This design was run with modified .lib files in place of the original ASAP7 PDK's. Gate delays, capacitances and power were changed (see the excerpt below), so these are not the results of the original ASAP7. The PDK's .lef, .gds and wire RC files are unchanged.

--- config.mk ---
export PLATFORM = asap7
export DESIGN_NAME = scb_dispatch_q
export DESIGN_NICKNAME = d
export VERILOG_FILES = /design/src/rtl/scb_dispatch_q.sv
export SDC_FILE = /design/constraint.sdc
export NUM_CORES = 1
export LEC_CHECK = 0
export ABC_AREA = 1
export BUFFER_PORTS_ARGS = -buffer_cell BUFx3_ASAP7_75t_R
export CAP_MARGIN = 5
export CORE_MARGIN = 1
export CORE_UTILIZATION = 40
export CORNER = WC
export CTS_CLUSTER_SIZE = 10
export DETAILED_ROUTE_END_ITERATION = 16
export GPL_TIMING_DRIVEN = 0
export HOLD_SLACK_MARGIN = 12.0
export PLACE_DENSITY = 0.68
export SYNTH_ARGS = -nofsm -noshare
export SYNTH_HDL_FRONTEND = slang
export SYNTH_SLANG_ARGS = --single-unit
export WC_NLDM_LIB_FILES = /design/modified/asap7sc7p5t_AO_RVT_SS_nldm_211120.lib /design/modified/asap7sc7p5t_INVBUF_RVT_SS_nldm_220122.lib /design/modified/asap7sc7p5t_OA_RVT_SS_nldm_211120.lib /design/modified/asap7sc7p5t_SIMPLE_RVT_SS_nldm_211120.lib /design/modified/asap7sc7p5t_SEQ_RVT_SS_nldm_220123.lib
--- constraint.sdc ---
# times in ps, capacitances in fF
create_clock -name clk -period 510 [get_ports clk]
set_input_delay 102 -clock clk [delete_from_list [all_inputs] [get_ports clk]]
set_output_delay 102 -clock clk [all_outputs]
set_load 1 [all_outputs]
--- src/rtl/scb_dispatch_q.sv ---
// Dual-slot dispatch queue feeding the scoreboard.
// Holds decoded uop pairs and presents the oldest pair with its slot-order code.
module scb_dispatch_q #(
  parameter int W_PA_REG     = 5,
  parameter int W_PD_UOPS    = 6,
  parameter int W_PC_SEL_ODR = 2,
  parameter int DEPTH        = 4,
  parameter int W_PTR        = 2
) (
  input  logic                    clk,
  input  logic                    rst,
  input  logic                    DCI_PC_vld0,
  input  logic                    DCI_PC_vld1,
  input  logic [W_PD_UOPS-1:0]    DCI_PD_uops0,
  input  logic [W_PD_UOPS-1:0]    DCI_PD_uops1,
  input  logic [W_PA_REG-1:0]     DCI_PD_rd0,
  input  logic [W_PA_REG-1:0]     DCI_PD_rd1,
  output logic                    DCO_PC_rdy,
  output logic [W_PD_UOPS-1:0]    CDO_PD_uops0,
  output logic [W_PD_UOPS-1:0]    CDO_PD_uops1,
  output logic [W_PA_REG-1:0]     CDO_PD_rd0,
  output logic [W_PA_REG-1:0]     CDO_PD_rd1,
  output logic [W_PC_SEL_ODR-1:0] CDO_PC_odr,
  input  logic                    CDI_PC_acc,
  input  logic                    CFI_PC_clear,
  output logic [W_PTR:0]          CDO_PC_cnt
);

  localparam logic [W_PD_UOPS-1:0] UNUSED_OP = '1;
  localparam logic [W_PTR:0]       FULL      = (W_PTR+1)'(DEPTH);
  localparam logic [W_PTR:0]       ONE       = (W_PTR+1)'(1);

  logic [W_PTR-1:0]     r_wptr;
  logic [W_PTR-1:0]     r_rptr;
  logic [W_PTR:0]       r_cnt;
  logic [DEPTH-1:0]     r_vld;
  logic [DEPTH-1:0]     r_two;
  logic [W_PD_UOPS-1:0] r_u0  [DEPTH];
  logic [W_PD_UOPS-1:0] r_u1  [DEPTH];
  logic [W_PA_REG-1:0]  r_rd0 [DEPTH];
  logic [W_PA_REG-1:0]  r_rd1 [DEPTH];

  logic                 w_rdy;
  logic                 w_fire_in;
  logic                 w_fire_out;
  logic                 w_in_two;
  logic [W_PD_UOPS-1:0] w_in_u0;
  logic [W_PD_UOPS-1:0] w_in_u1;
  logic [W_PA_REG-1:0]  w_in_rd0;
  logic [W_PA_REG-1:0]  w_in_rd1;
  logic                 w_hv;
  logic                 w_htwo;

  assign w_rdy      = (r_cnt < FULL) & ~CFI_PC_clear;
  assign w_fire_in  = w_rdy & (DCI_PC_vld0 | DCI_PC_vld1);
  assign w_fire_out = CDI_PC_acc & (r_cnt != '0);

  // A lone slot1 uop is compacted into slot0.
  assign w_in_two = DCI_PC_vld0 & DCI_PC_vld1;
  assign w_in_u0  = DCI_PC_vld0 ? DCI_PD_uops0 : DCI_PD_uops1;
  assign w_in_rd0 = DCI_PC_vld0 ? DCI_PD_rd0 : DCI_PD_rd1;
  assign w_in_u1  = w_in_two ? DCI_PD_uops1 : UNUSED_OP;
  assign w_in_rd1 = w_in_two ? DCI_PD_rd1 : '0;

  always_ff @(posedge clk or posedge rst) begin
    if (rst) begin
      r_wptr <= '0;
      r_rptr <= '0;
      r_cnt  <= '0;
      r_vld  <= '0;
      r_two  <= '0;
    end else if (CFI_PC_clear) begin
      r_wptr <= '0;
      r_rptr <= '0;
      r_cnt  <= '0;
      r_vld  <= '0;
      r_two  <= '0;
    end else begin
      if (w_fire_in) begin
        r_wptr         <= r_wptr + 1'b1;
        r_vld[r_wptr]  <= 1'b1;
        r_two[r_wptr]  <= w_in_two;
      end
      if (w_fire_out) begin
        r_rptr         <= r_rptr + 1'b1;
        r_vld[r_rptr]  <= 1'b0;
      end
      if (w_fire_in & ~w_fire_out)
        r_cnt <= r_cnt + ONE;
      else if (~w_fire_in & w_fire_out)
        r_cnt <= r_cnt - ONE;
    end
  end

  always_ff @(posedge clk) begin
    if (w_fire_in) begin
      r_u0[r_wptr]  <= w_in_u0;
      r_u1[r_wptr]  <= w_in_u1;
      r_rd0[r_wptr] <= w_in_rd0;
      r_rd1[r_wptr] <= w_in_rd1;
    end
  end

  assign w_hv   = r_vld[r_rptr];
  assign w_htwo = w_hv & r_two[r_rptr];

  assign DCO_PC_rdy   = w_rdy;
  assign CDO_PC_cnt   = r_cnt;
  assign CDO_PC_odr   = {w_htwo, w_hv};
  assign CDO_PD_uops0 = w_hv ? r_u0[r_rptr] : UNUSED_OP;
  assign CDO_PD_rd0   = w_hv ? r_rd0[r_rptr] : '0;
  assign CDO_PD_uops1 = w_htwo ? r_u1[r_rptr] : UNUSED_OP;
  assign CDO_PD_rd1   = w_htwo ? r_rd1[r_rptr] : '0;

endmodule

--- asap7_excerpts/config.mk ---
# Excerpt of asap7/config.mk
# A value set with ?= is a default, which the design's own settings replace.
export DONT_USE_CELLS          = *x1p*_ASAP7* *xp*_ASAP7*
export DONT_USE_CELLS          += SDF* ICG*
export IO_PLACER_H             ?= M4
export IO_PLACER_V             ?= M5
export PLACE_DENSITY ?= 0.60
export MIN_ROUTING_LAYER       ?= M2
export MIN_CLK_ROUTING_LAYER   ?= M4
export MAX_ROUTING_LAYER       ?= M7
--- asap7_excerpts/tech.lef ---
# Excerpt of asap7/lef/asap7_tech_1x_201209.lef
LAYER M2
  TYPE ROUTING ;
  DIRECTION HORIZONTAL ;
  WIDTH 0.018 ;
  PITCH 0.045 0.036 ;
END M2
LAYER M3
  TYPE ROUTING ;
  DIRECTION VERTICAL ;
  PITCH 0.036 ;
  WIDTH 0.018 ;
END M3
LAYER M4
  TYPE ROUTING ;
  DIRECTION HORIZONTAL ;
  PITCH 0.048 ;
  WIDTH 0.024 ;
END M4
LAYER M5
  TYPE ROUTING ;
  DIRECTION VERTICAL ;
  PITCH 0.048 ;
  WIDTH 0.024 ;
END M5
LAYER M6
  TYPE ROUTING ;
  DIRECTION HORIZONTAL ;
  PITCH 0.064 ;
  WIDTH 0.032 ;
END M6
LAYER M7
  TYPE ROUTING ;
  DIRECTION VERTICAL ;
  PITCH 0.064 ;
  WIDTH 0.032 ;
  TYPE ROUTING ;
  DIRECTION VERTICAL ;
END M7
# Excerpt of asap7/lef/asap7sc7p5t_28_R_1x_220121a.lef
SITE asap7sc7p5t
  CLASS CORE ;
  SIZE 0.054 BY 0.270 ;
END asap7sc7p5t
--- asap7_excerpts/setRC.tcl ---
# Excerpt of asap7/setRC.tcl
# Resistance in kohm and capacitance in fF, per um of wire. Final timing uses extracted values instead.
set_layer_rc -layer M2 -resistance 4.62311E-02 -capacitance 1.84542E-01
set_layer_rc -layer M3 -resistance 3.63251E-02 -capacitance 1.53955E-01
set_layer_rc -layer M4 -resistance 2.03083E-02 -capacitance 1.89434E-01
set_layer_rc -layer M5 -resistance 1.93005E-02 -capacitance 1.71593E-01
set_layer_rc -layer M6 -resistance 1.18619E-02 -capacitance 1.76146E-01
set_layer_rc -layer M7 -resistance 1.25311E-02 -capacitance 1.47030E-01
set_wire_rc -signal -resistance 3.23151E-02 -capacitance 1.73323E-01
set_wire_rc -clock -resistance 5.13971E-02 -capacitance 1.44549E-01
--- asap7_excerpts/modified/cells.lib ---
/* modified .lib: these are not the original PDK's values */
/* An excerpt, not the whole library; the values are the modified ones that the flow read. It holds,
   for a selection of cell families, the type with the most instances after synthesis of run 1. It
   also covers part of the worst setup path after synthesis of run 1. Delay tables are given for
   some arcs of that path, cut to the rows and columns near its slews and loads. Of an arc's
   conditions, only those that set its delay on the path are kept. The other tables are samples, cut
   to their first index points. Units and nominal conditions, the same in each file, are given once.
   Everything else is left out. */
/* /design/modified/asap7sc7p5t_AO_RVT_SS_nldm_211120.lib (modified) */
library (asap7sc7p5t_AO_RVT_SS_nldm_211120) {
  delay_model : table_lookup;
  capacitive_load_unit (1,ff);
  leakage_power_unit : "1pW";
  time_unit : "1ps";
  voltage_unit : "1V";
  nom_voltage : 0.63;
  lu_table_template (delay_template_7x7_x1) {
    variable_1 : input_net_transition;
    variable_2 : total_output_net_capacitance;
  }
  power_lut_template (power_template_7x7_x1) {
    variable_1 : input_transition_time;
    variable_2 : total_output_net_capacitance;
  }
  cell (AO21x1_ASAP7_75t_R) {
    area : 0.08748;
    leakage_power () {
      value : 1164.77;
    }
    pin (Y) {
      direction : output;
      function : "(A1 * A2) + (B)";
      max_capacitance : 46.08;
      timing () {
        related_pin : "A1";
        timing_sense : positive_unate;
        timing_type : combinational;
        cell_rise (delay_template_7x7_x1) {
          index_1 ("5, 10, 20");
          index_2 ("0.72, 1.44, 2.88");
          values ( \
            "38.2674, 46.4105, 61.4131", \
            "40.2257, 48.3736, 63.3741", \
            "44.0132, 52.1079, 67.1134" \
          );
        }
      }
      internal_power () {
        related_pin : "B";
        when : "(!A1 * !A2)";
        rise_power (power_template_7x7_x1) {
          index_1 ("5, 10");
          index_2 ("0.72, 1.44");
          values ( \
            "0.120548, 0.124503", \
            "0.117057, 0.121164" \
          );
        }
      }
    }
    pin (A1) {
      direction : input;
      capacitance : 0.463055;
    }
    pin (A2) {
      direction : input;
      capacitance : 0.475427;
    }
    pin (B) {
      direction : input;
      capacitance : 0.476227;
    }
  }
}
/* /design/modified/asap7sc7p5t_INVBUF_RVT_SS_nldm_220122.lib (modified) */
library (asap7sc7p5t_INVBUF_RVT_SS_nldm_211120) {
  lu_table_template (delay_template_7x7_x1) {
    variable_1 : input_net_transition;
    variable_2 : total_output_net_capacitance;
  }
  cell (BUFx2_ASAP7_75t_R) {
    area : 0.0729;
    leakage_power () {
      value : 1169.26;
    }
    pin (Y) {
      direction : output;
      function : "A";
      max_capacitance : 92.16;
    }
    pin (A) {
      direction : input;
      capacitance : 0.5065;
    }
  }
  cell (BUFx3_ASAP7_75t_R) {
    area : 0.08748;
    pin (Y) {
      direction : output;
      function : "A";
      max_capacitance : 92.16;
      timing () {
        related_pin : "A";
        timing_sense : positive_unate;
        timing_type : combinational;
        cell_fall (delay_template_7x7_x1) {
          index_1 ("20, 40, 80");
          index_2 ("5.76, 11.52");
          values ( \
            "58.3043, 73.2053", \
            "68.6573, 83.5522", \
            "85.2943, 100.522" \
          );
        }
      }
    }
    pin (A) {
      direction : input;
      capacitance : 0.587707;
    }
  }
  cell (INVx1_ASAP7_75t_R) {
    area : 0.04374;
    leakage_power () {
      value : 615.227;
    }
    pin (Y) {
      direction : output;
      function : "!A";
      max_capacitance : 46.08;
      timing () {
        related_pin : "A";
        timing_sense : negative_unate;
        timing_type : combinational;
        cell_rise (delay_template_7x7_x1) {
          index_1 ("80, 160");
          index_2 ("0.72, 1.44, 2.88, 5.76");
          values ( \
            "24.0569, 32.4014, 44.9316, 63.4847", \
            "31.5092, 43.0749, 60.5831, 86.5987" \
          );
        }
      }
    }
    pin (A) {
      direction : input;
      capacitance : 0.648218;
    }
  }
}
/* /design/modified/asap7sc7p5t_OA_RVT_SS_nldm_211120.lib (modified) */
library (asap7sc7p5t_OA_RVT_SS_nldm_211120) {
  lu_table_template (delay_template_7x7_x1) {
    variable_1 : input_net_transition;
    variable_2 : total_output_net_capacitance;
  }
  cell (OA22x2_ASAP7_75t_R) {
    area : 0.1458;
    pin (Y) {
      direction : output;
      function : "(A1 * B1) + (A1 * B2) + (A2 * B1) + (A2 * B2)";
      max_capacitance : 92.16;
      timing () {
        related_pin : "A2";
        timing_sense : positive_unate;
        timing_type : combinational;
        when : "(!A1 * B1 * !B2)";
        cell_fall (delay_template_7x7_x1) {
          index_1 ("40, 80");
          index_2 ("1.44, 2.88, 5.76");
          values ( \
            "45.0871, 50.2856, 58.734", \
            "55.1506, 60.5642, 69.199" \
          );
        }
      }
    }
    pin (A1) {
      direction : input;
      capacitance : 0.596501;
    }
    pin (A2) {
      direction : input;
      capacitance : 0.641518;
    }
    pin (B1) {
      direction : input;
      capacitance : 0.543685;
    }
    pin (B2) {
      direction : input;
      capacitance : 0.605741;
    }
  }
  cell (OAI21x1_ASAP7_75t_R) {
    area : 0.11664;
    leakage_power () {
      value : 1050.07;
    }
    pin (Y) {
      direction : output;
      function : "(!A1 * !A2) + (!B)";
      max_capacitance : 46.08;
    }
    pin (A1) {
      direction : input;
      capacitance : 1.21332;
    }
    pin (A2) {
      direction : input;
      capacitance : 1.03175;
    }
    pin (B) {
      direction : input;
      capacitance : 1.37772;
    }
  }
}
/* /design/modified/asap7sc7p5t_SIMPLE_RVT_SS_nldm_211120.lib (modified) */
library (asap7sc7p5t_SIMPLE_RVT_SS_nldm_211120) {
  lu_table_template (delay_template_7x7_x1) {
    variable_1 : input_net_transition;
    variable_2 : total_output_net_capacitance;
  }
  power_lut_template (power_template_7x7_x1) {
    variable_1 : input_transition_time;
    variable_2 : total_output_net_capacitance;
  }
  cell (AND2x2_ASAP7_75t_R) {
    area : 0.08748;
    pin (Y) {
      direction : output;
      function : "(A * B)";
      max_capacitance : 92.16;
      timing () {
        related_pin : "A";
        timing_sense : positive_unate;
        timing_type : combinational;
        cell_rise (delay_template_7x7_x1) {
          index_1 ("10, 20");
          index_2 ("1.44, 2.88");
          values ( \
            "32.4376, 38.6267", \
            "35.2965, 41.4662" \
          );
        }
      }
    }
    pin (A) {
      direction : input;
      capacitance : 0.389322;
    }
    pin (B) {
      direction : input;
      capacitance : 0.426638;
    }
  }
  cell (AND3x1_ASAP7_75t_R) {
    area : 0.08748;
    leakage_power () {
      value : 814.212;
    }
    pin (Y) {
      direction : output;
      function : "(A * B * C)";
      max_capacitance : 46.08;
    }
    pin (A) {
      direction : input;
      capacitance : 0.477341;
    }
    pin (B) {
      direction : input;
      capacitance : 0.444686;
    }
    pin (C) {
      direction : input;
      capacitance : 0.443998;
    }
  }
  cell (NAND2x1_ASAP7_75t_R) {
    area : 0.08748;
    leakage_power () {
      value : 448.756;
    }
    pin (Y) {
      direction : output;
      function : "(!A) + (!B)";
      max_capacitance : 46.08;
      timing () {
        related_pin : "B";
        timing_sense : negative_unate;
        timing_type : combinational;
        cell_rise (delay_template_7x7_x1) {
          index_1 ("5, 10, 20");
          index_2 ("0.72, 1.44");
          values ( \
            "14.3543, 20.0338", \
            "16.1949, 21.9394", \
            "20.3557, 25.8909" \
          );
        }
        cell_fall (delay_template_7x7_x1) {
          index_1 ("20, 40, 80, 160");
          index_2 ("0.72, 1.44, 2.88");
          values ( \
            "15.8367, 20.0926, 27.4603", \
            "20.4418, 26.2861, 35.4865", \
            "26.1669, 34.1839, 46.9061", \
            "32.9126, 44.1169, 61.5893" \
          );
        }
      }
    }
    pin (A) {
      direction : input;
      capacitance : 0.813911;
    }
    pin (B) {
      direction : input;
      capacitance : 0.813511;
    }
  }
  cell (NOR2x1_ASAP7_75t_R) {
    area : 0.08748;
    leakage_power () {
      value : 568.063;
    }
    pin (Y) {
      direction : output;
      function : "(!A * !B)";
      max_capacitance : 46.08;
      timing () {
        related_pin : "A";
        timing_sense : negative_unate;
        timing_type : combinational;
        cell_rise (delay_template_7x7_x1) {
          index_1 ("5, 10, 20");
          index_2 ("0.72, 1.44, 2.88");
          values ( \
            "13.5264, 18.037, 26.9597", \
            "15.1095, 19.6536, 28.613", \
            "17.8501, 22.4281, 31.4421" \
          );
        }
      }
      internal_power () {
        related_pin : "B";
        rise_power (power_template_7x7_x1) {
          index_1 ("5, 10");
          index_2 ("0.72, 1.44");
          values ( \
            "0.306198, 0.310654", \
            "0.297988, 0.303333" \
          );
        }
      }
    }
    pin (A) {
      direction : input;
      capacitance : 0.921401;
    }
    pin (B) {
      direction : input;
      capacitance : 0.936541;
    }
  }
  cell (OR3x1_ASAP7_75t_R) {
    area : 0.08748;
    leakage_power () {
      value : 504.731;
    }
    pin (Y) {
      direction : output;
      function : "(A) + (B) + (C)";
      max_capacitance : 46.08;
      timing () {
        related_pin : "A";
        timing_sense : positive_unate;
        timing_type : combinational;
        cell_rise (delay_template_7x7_x1) {
          index_1 ("5, 10, 20");
          index_2 ("0.72, 1.44");
          values ( \
            "22.7159, 28.4707", \
            "24.7753, 30.5583", \
            "28.8822, 34.6345" \
          );
        }
      }
    }
    pin (A) {
      direction : input;
      capacitance : 0.472294;
    }
    pin (B) {
      direction : input;
      capacitance : 0.439377;
    }
    pin (C) {
      direction : input;
      capacitance : 0.439825;
    }
  }
  cell (TIEHIx1_ASAP7_75t_R) {
    area : 0.04374;
    leakage_power () {
      value : 0.530404;
    }
    pin (H) {
      direction : output;
      function : "1";
    }
  }
  cell (XOR2x2_ASAP7_75t_R) {
    area : 0.16038;
    leakage_power () {
      value : 1448.27;
    }
    pin (Y) {
      direction : output;
      function : "(A * !B) + (!A * B)";
      max_capacitance : 92.16;
      timing () {
        related_pin : "A";
        timing_sense : positive_unate;
        timing_type : combinational;
        when : "!B";
        cell_rise (delay_template_7x7_x1) {
          index_1 ("5, 10");
          index_2 ("1.44, 2.88, 5.76");
          values ( \
            "32.3966, 38.3846, 48.7019", \
            "33.8251, 39.8003, 50.1103" \
          );
        }
      }
    }
    pin (A) {
      direction : input;
      capacitance : 0.703222;
    }
    pin (B) {
      direction : input;
      capacitance : 0.747959;
    }
  }
}
/* /design/modified/asap7sc7p5t_SEQ_RVT_SS_nldm_220123.lib (modified) */
library (asap7sc7p5t_SEQ_RVT_SS_nldm_220123) {
  lu_table_template (delay_template_7x7) {
    variable_1 : input_net_transition;
    variable_2 : total_output_net_capacitance;
  }
  power_lut_template (passive_power_template_7x1) {
    variable_1 : input_transition_time;
  }
  cell (DFFASRHQNx1_ASAP7_75t_R) {
    area : 0.37908;
    pin (QN) {
      direction : output;
      function : "IQN";
      max_capacitance : 46.08;
      timing () {
        related_pin : "CLK";
        timing_sense : non_unate;
        timing_type : rising_edge;
        cell_fall (delay_template_7x7) {
          index_1 ("5, 10");
          index_2 ("2.88, 5.76");
          values ( \
            "109.089, 130.666", \
            "111.038, 132.6" \
          );
        }
      }
    }
    pin (CLK) {
      direction : input;
      capacitance : 0.407943;
    }
    pin (D) {
      direction : input;
      capacitance : 0.496142;
    }
    pin (RESETN) {
      direction : input;
      capacitance : 0.661783;
    }
    pin (SETN) {
      direction : input;
      capacitance : 0.964825;
    }
    ff (IQN,IQNN) {
      clear : "!SETN";
      clocked_on : "CLK";
      next_state : "!D";
      preset : "!RESETN";
    }
  }
  cell (DFFHQNx1_ASAP7_75t_R) {
    area : 0.2916;
    leakage_power () {
      value : 2581.56;
    }
    pin (QN) {
      direction : output;
      function : "IQN";
      max_capacitance : 46.08;
    }
    pin (CLK) {
      direction : input;
      capacitance : 0.41984;
      internal_power () {
        when : "(!D * !QN)";
        fall_power (passive_power_template_7x1) {
          index_1 ("5, 10, 20");
          values ( \
            "0.613771, 0.610911, 0.605339" \
          );
        }
      }
    }
    pin (D) {
      direction : input;
      capacitance : 0.493242;
    }
    ff (IQN,IQNN) {
      clocked_on : "CLK";
      next_state : "!D";
    }
  }
}
(results with the modified .lib)
# [After elaboration in Yosys (flattened, before gate mapping)]
# Memory sizes are Yosys's and may differ from the RTL's.
# Index checks and enable logic that the tools add are counted.
# W data, S select, Z words.
[classes] bitwise_logic=14 n_reduce_logical=6 mux=32 magnitude_cmp=5 n_addsub=4
[op_table] cell="$mux W4" n=6
[op_table] cell="$mux W6" n=4
[op_table] cell="$mux W5" n=4
[op_table] cell="$mux W3" n=3
[op_table] cell="$mux W2" n=4
[op_table] cell="$and A1 B1 Y1" n=7
[op_table] cell="$lt A2 B3 Y1 const B" n=2
[op_table] cell="$mux W1" n=6
[op_table] cell="$reduce_bool A3 Y1" n=2
[op_table] cell="$add A2 B1 Y2 const B" n=2
[op_table] cell="$and A4 B4 Y4" n=1
[op_table] cell="$bmux W1 S2" n=2
[op_table] cell="$bwmux W4" n=1
[op_table] cell="$demux W1 S2" n=2
[op_table] cell="$ge A2 B1 Y1 const B" n=2
[op_table] cell="$not A4 Y4" n=1
[op_table] cell="$or A4 B4 Y4" n=1
[op_table] cell="$reduce_bool A2 Y1" n=2
[op_table] cell="$add A3 B1 Y3 const B" n=1
[op_table] cell="$lt A3 B3 Y1 const B" n=1
[op_table] cell="$not A1 Y1" n=3
[op_table] cell="$sub A3 B1 Y3 const B" n=1
[op_table] cell="$logic_and A1 B1 Y1" n=2
[op_table] cell="$or A1 B1 Y1" n=1
[word_totals] n_memories=4 inputBits=28 output_inout_bits=28 reg_bits=15 ramBits=88
[mem_list] memory="r_u0" words=4 word_bits=6 read_ports=1 rd_clocked_by_memory_dff=0 wr=1 line="38" text="logic [W_PD_UOPS-1:0] r_u0 [DEPTH];"
[mem_list] memory="r_u1" words=4 word_bits=6 read_ports=1 rd_clocked_by_memory_dff=0 wr=1 line="39" text="logic [W_PD_UOPS-1:0] r_u1 [DEPTH];"
[mem_list] memory="r_rd0" words=4 word_bits=5 read_ports=1 rd_clocked_by_memory_dff=0 wr=1 line="40" text="logic [W_PA_REG-1:0] r_rd0 [DEPTH];"
[mem_list] memory="r_rd1" words=4 word_bits=5 read_ports=1 rd_clocked_by_memory_dff=0 wr=1 line="41" text="logic [W_PA_REG-1:0] r_rd1 [DEPTH];"

# [Depth between registers and ports, before layout]
# Gate-level depths: netlist of run 1.
[depth] word_depth=10 depth_mapped=9 depth_no_buf=8

# [Worst setup path before layout of run 1]
# OpenSTA, ideal clock, no wires.
[synth_path] kind="register to output" start="register r_rptr[0]" end="output CDO_PC_odr[1]" setup_slack_ps=-43.6 required_time_ps=408.0 n_path_buf=3 t_arrival_ps=451.6 path_stages_with_launch=9 path_cell_list="DFFASRHQNx1 > INVx1 > NAND2x1 > BUFx3 > OA22x2 > NAND2x1 > AND2x2 > BUFx6f > BUFx2"
[synth_between] elab_chain_cells=3 word_cells_on_any_way=5 cone_classes="mux (4); bitwise (1)"
[synth_rtl] element="start, declared" line="34" text="logic [W_PTR-1:0] r_rptr;"
[synth_rtl] element="start signal, assigned" line="85" text="r_rptr <= r_rptr + 1'b1;"
[synth_rtl] element="$bmux W1 S2 (on tied branches)" line="104, 105"
[synth_rtl] element="$mux W1 (on tied branches)" line="104, 105"
[synth_rtl] element="$and A1 B1 Y1 *" line="105" text="assign w_htwo = w_hv & r_two[r_rptr];"
[synth_rtl] element="end, declared" line="23" text="output logic [W_PC_SEL_ODR-1:0] CDO_PC_odr,"
# Every way passes the cells marked *; elsewhere a longest branch is shown, timed or not. The select of a mux whose other input is x is not followed.

# [Worst setup path after layout of run 1]
[layout_path] start="register r_rptr[1]" end="output CDO_PD_uops0[4]"
[layout_between] elab_chain_cells=3 word_cells_on_any_way=4 cone_classes="mux (3); memory (1)"
[layout_rtl] element="$bmux W1 S2" line="104" text="assign w_hv = r_vld[r_rptr];"
[layout_rtl] element="$mux W1 (not written as such)" line="104"
[layout_rtl] element="named net w_hv" line="51" text="logic w_hv;"
[layout_rtl] element="$mux W6" line="110" text="assign CDO_PD_uops0 = w_hv ? r_u0[r_rptr] : UNUSED_OP;"
[layout_rtl] element="end, declared" line="19" text="output logic [W_PD_UOPS-1:0] CDO_PD_uops0,"
# The timed path passes the listed nets, and every way through them passes these cells. The select of a mux whose other input is x is not followed.

# [Cells and area after synthesis of run 1, for the excerpt's cell types]
[synth_cells_by_type] cell="NOR2x1" n=92 total_area_um2=8.048
[synth_cells_by_type] cell="DFFHQNx1" n=88 total_area_um2=25.661
[synth_cells_by_type] cell="AO21x1" n=66 total_area_um2=5.774
[synth_cells_by_type] cell="OR3x1" n=50 total_area_um2=4.374
[synth_cells_by_type] cell="AND3x1" n=31 total_area_um2=2.712
[synth_cells_by_type] cell="INVx1" n=27 total_area_um2=1.181
[synth_cells_by_type] cell="NAND2x1" n=25 total_area_um2=2.187
[synth_cells_by_type] cell="OAI21x1" n=17 total_area_um2=1.983
[synth_cells_by_type] cell="DFFASRHQNx1" n=15 total_area_um2=5.686
[synth_cells_by_type] cell="BUFx2" n=15 total_area_um2=1.094
[synth_cells_by_type] cell="OA22x2" n=14 total_area_um2=2.041
[synth_cells_by_type] cell="BUFx3" n=14 total_area_um2=1.225
[synth_cells_by_type] cell="AND2x2" n=9 total_area_um2=0.787
[synth_cells_by_type] cell="XOR2x2" n=1 total_area_um2=0.160
[synth_cells_by_type] cell="TIEHIx1" n=1 total_area_um2=0.044
[synth_cells_by_type] cell="types not in the excerpt (13)" n=88 total_area_um2=10.425
[synth_cells_by_type] cell="all cells" n=553 total_area_um2=73.381

# [Slew, load and delay along the worst setup path after synthesis of run 1]
# OpenSTA, ideal clock, no wires.
[synth_path_start] kind="register to output" launch_clk_at_ps=0.0
[synth_path_arcs] cell="DFFASRHQNx1" arc="CLK -> QN" edges="rise -> fall" in_slew_ps=0.0 fanout=6 output_load_fF=4.93 arc_delay_ps=122.5
[synth_path_arcs] cell="INVx1" arc="A -> Y" edges="fall -> rise" in_slew_ps=83.2 fanout=5 output_load_fF=2.69 arc_delay_ps=43.9
[synth_path_arcs] cell="NAND2x1" arc="B -> Y" edges="rise -> fall" in_slew_ps=52.9 fanout=2 output_load_fF=1.18 arc_delay_ps=26.5
[synth_path_arcs] cell="BUFx3" arc="A -> Y" edges="fall -> fall" in_slew_ps=29.7 fanout=10 output_load_fF=7.72 arc_delay_ps=68.4
[synth_path_arcs] cell="OA22x2" arc="A2 -> Y" edges="fall -> fall" in_slew_ps=48.9 fanout=1 output_load_fF=0.81 arc_delay_ps=45.0
[synth_path_arcs] cell="NAND2x1" arc="B -> Y" edges="fall -> rise" in_slew_ps=15.2 fanout=1 output_load_fF=0.39 arc_delay_ps=15.8
[synth_path_arcs] cell="AND2x2" arc="A -> Y" edges="rise -> rise" in_slew_ps=19.7 fanout=1 output_load_fF=1.12 arc_delay_ps=33.8
[synth_path_arcs] cell="BUFx6f" arc="A -> Y" edges="rise -> rise" in_slew_ps=18.0 fanout=8 output_load_fF=7.23 arc_delay_ps=46.0
[synth_path_arcs] cell="BUFx2" arc="A -> Y" edges="rise -> rise" in_slew_ps=34.7 fanout=1 output_load_fF=1.00 arc_delay_ps=49.6
[synth_path_end] t_arrival_ps=451.6 required_time_ps=408.0 setup_slack_ps=-43.6

(results with the modified .lib)
==> results of run 1 <==
## cells by family after synthesis
kind of cell	after synthesis
simple gates	221
compound gates	156
flops	103
buf+inv	71
xor+xnor	1
other cells	1
## state kept, by name (all words and copies together) (netlist names)
register and cells:
CDO_PC_cnt 3, r_rd0 20, r_rd1 20, r_rptr 2, r_two 4, r_u0 24, r_u1 24, r_vld 4
r_wptr 2
## placed cells by master (no fill, tap or decap), drive strengths merged
cell type / Yosys / final
AND2: 9 / 9
AND3: 31 / 31
AND4: 6 / 6
AO21: 79 / 79
AOI21: 26 / 26
BUF: 38 / 116
CKINVDC: 0 / 1
DFFASRHQN: 15 / 15
DFFHQN: 88 / 88
INV: 33 / 37
NAND2: 28 / 28
NOR2: 97 / 97
OA21: 1 / 1
OA211: 13 / 13
OA22: 14 / 14
OAI21: 17 / 17
OAI22: 6 / 6
OR3: 50 / 50
TIEHI: 1 / 15
XOR2: 1 / 1
## timing repair
action,4_1_cts,5_1_grt
hold buffers,3,0
endpoints found under the setup margin,27,25
pin swaps,2,0
endpoints found under the hold margin,22,0
gates cloned,2,0
setup buffers,9,0
resized for setup,27,1
## critical path, delay by kind of cell (launching register included)
family / cells / cell delay (ps)
buffers and inverters: 5 / 196
DFF: 1 / 110
and+or+nand+nor: 3 / 110
AOI/OAI and AO/OA: 1 / 46
## worst min-delay path by stage
stage	from	end	cells after the start
finish	rst	r_two[1]	3
global route	rst	r_two[1]	3
CTS	rst	r_two[1]	3
detailed placement	r_u1[0][1]	r_u1[0][1]	1
global placement	r_u1[1][2]	r_u1[1][2]	1
floorplan	r_u1[3][0]	r_u1[3][0]	1
## area by class of cell
type                    count  share of cell area
plain buffers              36              0.0503
clock buffers              11              0.0136
multi-input cells         378               0.429
clock inverters             5             0.00765
repair buffers             69              0.0721
well taps                  98              0.0333
flip-flops and latches    103               0.366
inverters                  33              0.0204
tie cells                  15             0.00765
## layer usage
metal / routed length (um) / track usage / vias to the layer above
M3: 852 / 0.176 / 365
M2: 680 / 0.213 / 2960
M7: 0 / 0 / -
M1: - / - / 2041
M4: 187 / 0.0228 / 44
M5: 48 / 0.0240 / 0
M6: 0 / 0 / 0
## through the flow
| step | hold slack, ps | total power (W) |
|---|---|---|
| 3_3_place_gp | 89.4 | 0.000979 |
| 3_5_place_dp | 91.0 | 0.000986 |
| 5_1_grt | 19.3 | 0.00116 |
| 2_1_floorplan | 87.2 | 0.000916 |
| 4_1_cts | 21.5 | 0.00113 |
| 6_report | 23.1 | 0.00113 |
## power groups by stage
| stage | Combinational [W] | Clock, W | Sequential (W) |
|---|---|---|---|
| final | 0.000495 | 0.000123 | 0.000514 |
| after global routing | 0.000512 | 0.000129 | 0.000519 |
| after CTS | 0.000497 | 0.000123 | 0.000512 |
| after detailed placement | 0.000462 | 0 | 0.000524 |
| after global placement | 0.000458 | 0 | 0.000522 |
| after floorplan | 0.000399 | 0 | 0.000517 |
==> impl_metrics.tcl, run 1 <==
set metrics [dict create \
    internal_power_w 0.000832 \
    synthSimpleGateAreaFrac 0.271 \
    setup_tns_ps -4771 \
    cp_max_fo 5 \
    design.die.area_um2 242 \
    antenna_cells 0 \
    synth-async-reset-ratio 0.146 \
    fin_crit_ps 719 \
    hold_viol 0 \
    synth_compound_area_frac 0.227 \
    seqCellArea_um2 31.3 \
    wirelength_mm 1.77 \
    synth.area.top_cells "DFFHQNx1, NOR2x1, AO21x1" \
    start_util 0.411 \
    fin_ws_ps -209 \
    synth_area_um2 73.4 \
    setup_violations 24 \
    slew_headroom 0.468 \
    synth_most_common_cell "NOR2x1" \
    synth_flop_cell "DFFHQNx1" \
    cts_tree "done" \
    yosysWarnings 1 \
    syn_avg_cell_area_um2 0.133 \
    crit_end "CDO_PD_uops0[4]" \
    cts_root_buffer "BUFx4" \
    multi_input_area_um2 36.8 \
    synth_fa_ha_area_frac 0 \
    drtIter0Drc 119 \
    post-place-ws_ps -97.3 \
    grt_max_degree 18 \
    wl_per_cell_um 2.36 \
    slew_viol_final 0 \
    drive_gt1_frac 0.294 \
    gr-total-overflow 0 \
    final.fill_count 878 \
    htree_levels 3 \
    power_frac_clock 0.109 \
    place_hpwl_mm 1.25 \
    fin_crit_sh 1.41 \
    synth_top_area_frac 0.350 \
    synth_xor_area_frac 0.00219 \
    pwr-share-comb 0.437 \
    clk_pin_slew_ps 69 \
    vias 5410 \
    dp.cells 720 \
    p_leak_nw 687 \
    violations "setup timing" \
    peakVddDrop_mv 3.08 \
    fin_worst_skew_ps 9.54 \
    synth-seq-area-share 0.427 \
    crit_slowest_cell "DFFASRHQNx1" \
    stdcell_count 748 \
    gp_congestion 0.568 \
    cts_buffers 9 \
    status "finished with violations" \
    rows 49 \
    io_buffers 55 \
    rr_worst_depth 7 \
    syn_to_final_growth_pct 16.8 \
    dpl_cell_area_um2 82.0 \
    cpPeakStageDelay_ps 110 \
    critPathArrivalTime_ps 617 \
    grt_pass1_wl_mm 2.71 \
    fmax_mhz 1390 \
    startpoint "r_rptr[1]" \
    worst_pin_slew_ps 170 \
    drt_first_pass_iters 4 \
    synth_cells 553 \
    r2r-end "r_two[3]" \
    rsz0062_at_grt "yes" \
    die_w_um 15.5 \
    swShare 0.264 \
    synth_comb_area_leader "simple AND/OR/NAND/NOR gates" \
    powerDensity_nw_per_um2 13200 \
    holdCritPathClass "input port to asynchronous set/reset pin" \
    grt_pass1_vias 5098 \
    yosysTopAreaCell "DFFHQNx1" \
    r2r_start "CDO_PC_cnt[2]" \
    track_usage 0.0894 \
    antenna_left 0 \
    worstPathRequired_ps 408 \
    cts_buffer_depth 2 \
    insertion_delay_ps 154 \
    endpoint_kind "primary output" \
    fin_util 0.480 \
    finish.instance_area_um2 85.7 \
    p_switching_w 0.000299 \
    ys_types 28 \
    seq_power_share 0.454 \
    die_h_um 15.5 \
    r2r_setup_slack_ps 24 \
    ys_top_cells_by_count "NOR2x1, DFFHQNx1, AO21x1, OR3x1, AND3x1" \
    maxCapViolations 0 \
    coreArea_um2 179 \
    drcViolationCount 0 \
    nets 673 \
    path_class "flop to primary output" \
    viasPerCell 7.23 \
    clock-sinks 103 \
    io_pins 56 \
    yosys_register_bits 103 \
    cp-start-kind "flop" \
    cp_cell_sequence "BUFx6f -> INVx2 -> NAND2x2 -> OA22x2 -> NAND2x2 -> INVx2 -> BUFx6f -> OR3x1 -> BUFx3" \
]
Note: power is estimated with default switching activity, not from simulation.
==> run 2, diff against run 1 <==
--- a/config.mk
+++ b/config.mk
@@ -8,6 +8,8 @@
 export ABC_AREA = 1
 export BUFFER_PORTS_ARGS = -buffer_cell BUFx3_ASAP7_75t_R
 export CAP_MARGIN = 5
+export CELL_PAD_IN_SITES_DETAIL_PLACEMENT = 1
+export CELL_PAD_IN_SITES_GLOBAL_PLACEMENT = 1
 export CORE_MARGIN = 1
 export CORE_UTILIZATION = 40
 export CORNER = WC
@@ -15,7 +17,7 @@
 export DETAILED_ROUTE_END_ITERATION = 16
 export GPL_TIMING_DRIVEN = 0
 export HOLD_SLACK_MARGIN = 12.0
-export PLACE_DENSITY = 0.68
+export PLACE_DENSITY = 0.8
 export SYNTH_ARGS = -nofsm -noshare
 export SYNTH_HDL_FRONTEND = slang
 export SYNTH_SLANG_ARGS = --single-unit
(results with the modified .lib)
==> run 2 against run 1 <==
The run still ends with setup timing unresolved. Die area did not move. Sequential cell count unchanged. Clock skew grew 1.3 ps. Total power rose by 2.4%. Via count rose by 0.17%. Critical endpoint is now CDO_PD_rd1[3]. Sequential share of layout area is 0.42 points lower.
==> impl_metrics.tcl, run 2 (synthesis results as in run 1) <==
set metrics [dict create \
    critPathArrivalTime_ps 618 \
    setup_tns_ps -4755 \
    cts_tree "done" \
    place_hpwl_mm 1.32 \
    setup_violations 24 \
    crit_family "buffers and inverters" \
    gr-total-overflow 0 \
    design.die.area_um2 242 \
    coreArea_um2 179 \
    final_common_cell "NOR2x1" \
    cts_buffer_depth 2 \
    hold_viol 0 \
    powerDensity_nw_per_um2 13400 \
    fin_ws_ps -210 \
    dp.cells 720 \
    fin_crit_ps 720 \
    vias 5419 \
    gp_congestion 0.571 \
    clock-sinks 103 \
    finalPower_w 0.00116 \
    cp-start-kind "flop" \
    crit_slowest_cell "DFFASRHQNx1" \
    cts_buffers 9 \
    io_buffers 55 \
    endpoint_kind "primary output" \
    cts_root_buffer "BUFx4" \
    status "finished with violations" \
    p_leak_nw 709 \
    htree_levels 3 \
    wirelength_mm 1.85 \
    violations "setup timing" \
    cpPeakStageDelay_ps 117 \
    dr_wl_m4_um 154 \
    path_common_cell "BUFx6f" \
    grt_pass1_vias 5282 \
    peakVddDrop_mv 3.04 \
    drt_first_pass_iters 3 \
    antenna_cells 0 \
    largestRegisters "r_u0 x24, r_u1 x24" \
    m2_length_um 723 \
    r2r-end "r_two[0]" \
    fin_worst_skew_ps 10.9 \
    cp.depth 10 \
    track_usage 0.0934 \
    fin_crit_sh 1.41 \
    syn_to_final_growth_pct 18.2 \
    die_w_um 15.5 \
    insertion_delay_ps 154 \
    cp_cell_sequence "BUFx6f -> INVx2 -> NAND2x2 -> BUFx6f -> OA22x2 -> NAND2x1 -> AND2x4 -> INVx4 -> NOR2x1 -> BUFx3" \
    slew_headroom 0.429 \
    grt_pass1_wl_mm 2.81 \
    r2r_setup_slack_ps 21 \
    drcViolationCount 0 \
    rows 49 \
    die_h_um 15.5 \
    holdCritPathClass "input port to asynchronous set/reset pin" \
    layout_common_cells "NOR2x1, DFFHQNx1, AO21x1, BUFx3, OR3x1" \
    maxCapViolations 0 \
    grt_max_degree 18 \
    fmax_mhz 1390 \
    drive_gt1_frac 0.301 \
    worst_pin_slew_ps 183 \
    start_util 0.411 \
    nets 677 \
    drtIter0Drc 74 \
    cp_max_fo 8 \
    worstPathRequired_ps 408 \
    wl_per_cell_um 2.46 \
    viasPerCell 7.21 \
    slew_viol_final 0 \
    r2r_start "CDO_PC_cnt[2]" \
    wl_m3_um 918 \
    critical_path_buf_inv_count 5 \
    io_pins 56 \
    rsz0062_at_grt "yes" \
    stdcell_count 752 \
    antenna_left 0 \
    clk_pin_slew_ps 66 \
    rr_worst_depth 7 \
    path_class "flop to primary output" \
]
[run 2: worst register-to-register path, stage by stage, from the launching register on]
cell	delay, ps
DFFASRHQNx1	127
INVx3	28
NOR2x2	22
NAND2x2	68
NOR2x2	46
BUFx3	80
OR3x1	72
OAI21x1	15
[run 2: how the worst max path moves through the flow]
stage	start	endpoint	slack [ps]
floorplan	r_rptr[1]	CDO_PC_odr[1]	-15
global placement	r_rptr[1]	CDO_PD_uops0[5]	-96
detailed placement	r_rptr[0]	CDO_PD_uops0[5]	-96
CTS	r_rptr[1]	CDO_PD_uops0[0]	-221
global route	r_rptr[0]	CDO_PD_uops0[0]	-239
finish	r_rptr[0]	CDO_PD_rd1[3]	-210
[run 2: cell type report]
cell class | count | area (um^2)
inverter | 33 | 1.79
sequential | 103 | 31.3
tap | 98 | 2.86
multi-input combinational | 378 | 36.9
tie | 15 | 0.656
fill | 1175 | 91.9
buffer | 36 | 4.81
clock buffer | 11 | 1.25
clock inverter | 5 | 0.423
timing repair buffer | 73 | 6.68
[run 2: metal layers]
| layer | vias up | global-route usage | part of all wire |
|---|---|---|---|
| M7 | - | 0 | 0 |
| M6 | 0 | 0 | 0 |
| M5 | 0 | 0.0284 | 0.028 |
| M4 | 45 | 0.0167 | 0.083 |
| M3 | 298 | 0.193 | 0.50 |
| M2 | 3027 | 0.214 | 0.39 |
| M1 | 2049 | - | - |
[run 2: what timing repair did]
| item | CTS | global route |
|---|---|---|
| hold endpoints to repair | 22 | 0 |
| cloned | 1 | 2 |
| gates resized for setup | 37 | 8 |
| hold buffers | 3 | 0 |
| setup buffers | 11 | 1 |
| endpoints found under the setup margin | 29 | 25 |
| pin swaps | 7 | 1 |
[run 2: through the flow]
step / instance area [um^2] / setup WS (ps) / hold slack [ps] / utilization
2_1_floorplan: 74.3 / -14.8 / 87.2 / -
3_3_place_gp: 82.0 / -95.5 / 89.4 / 0.459
3_5_place_dp: 82.0 / -95.8 / 91.0 / 0.459
4_1_cts: 86.2 / -221 / 23.1 / 0.483
5_1_grt: 86.8 / -239 / 20.4 / 0.486
6_report: 86.8 / -210 / 29.9 / 0.486
[run 2: where the power goes]
group / internal (W) / leakage, nW / switching [W]
combinational: 0.000341 / 443 / 0.000179
sequential: 0.000450 / 246 / 0.0000622
clock: 0.0000621 / 19.1 / 0.0000637
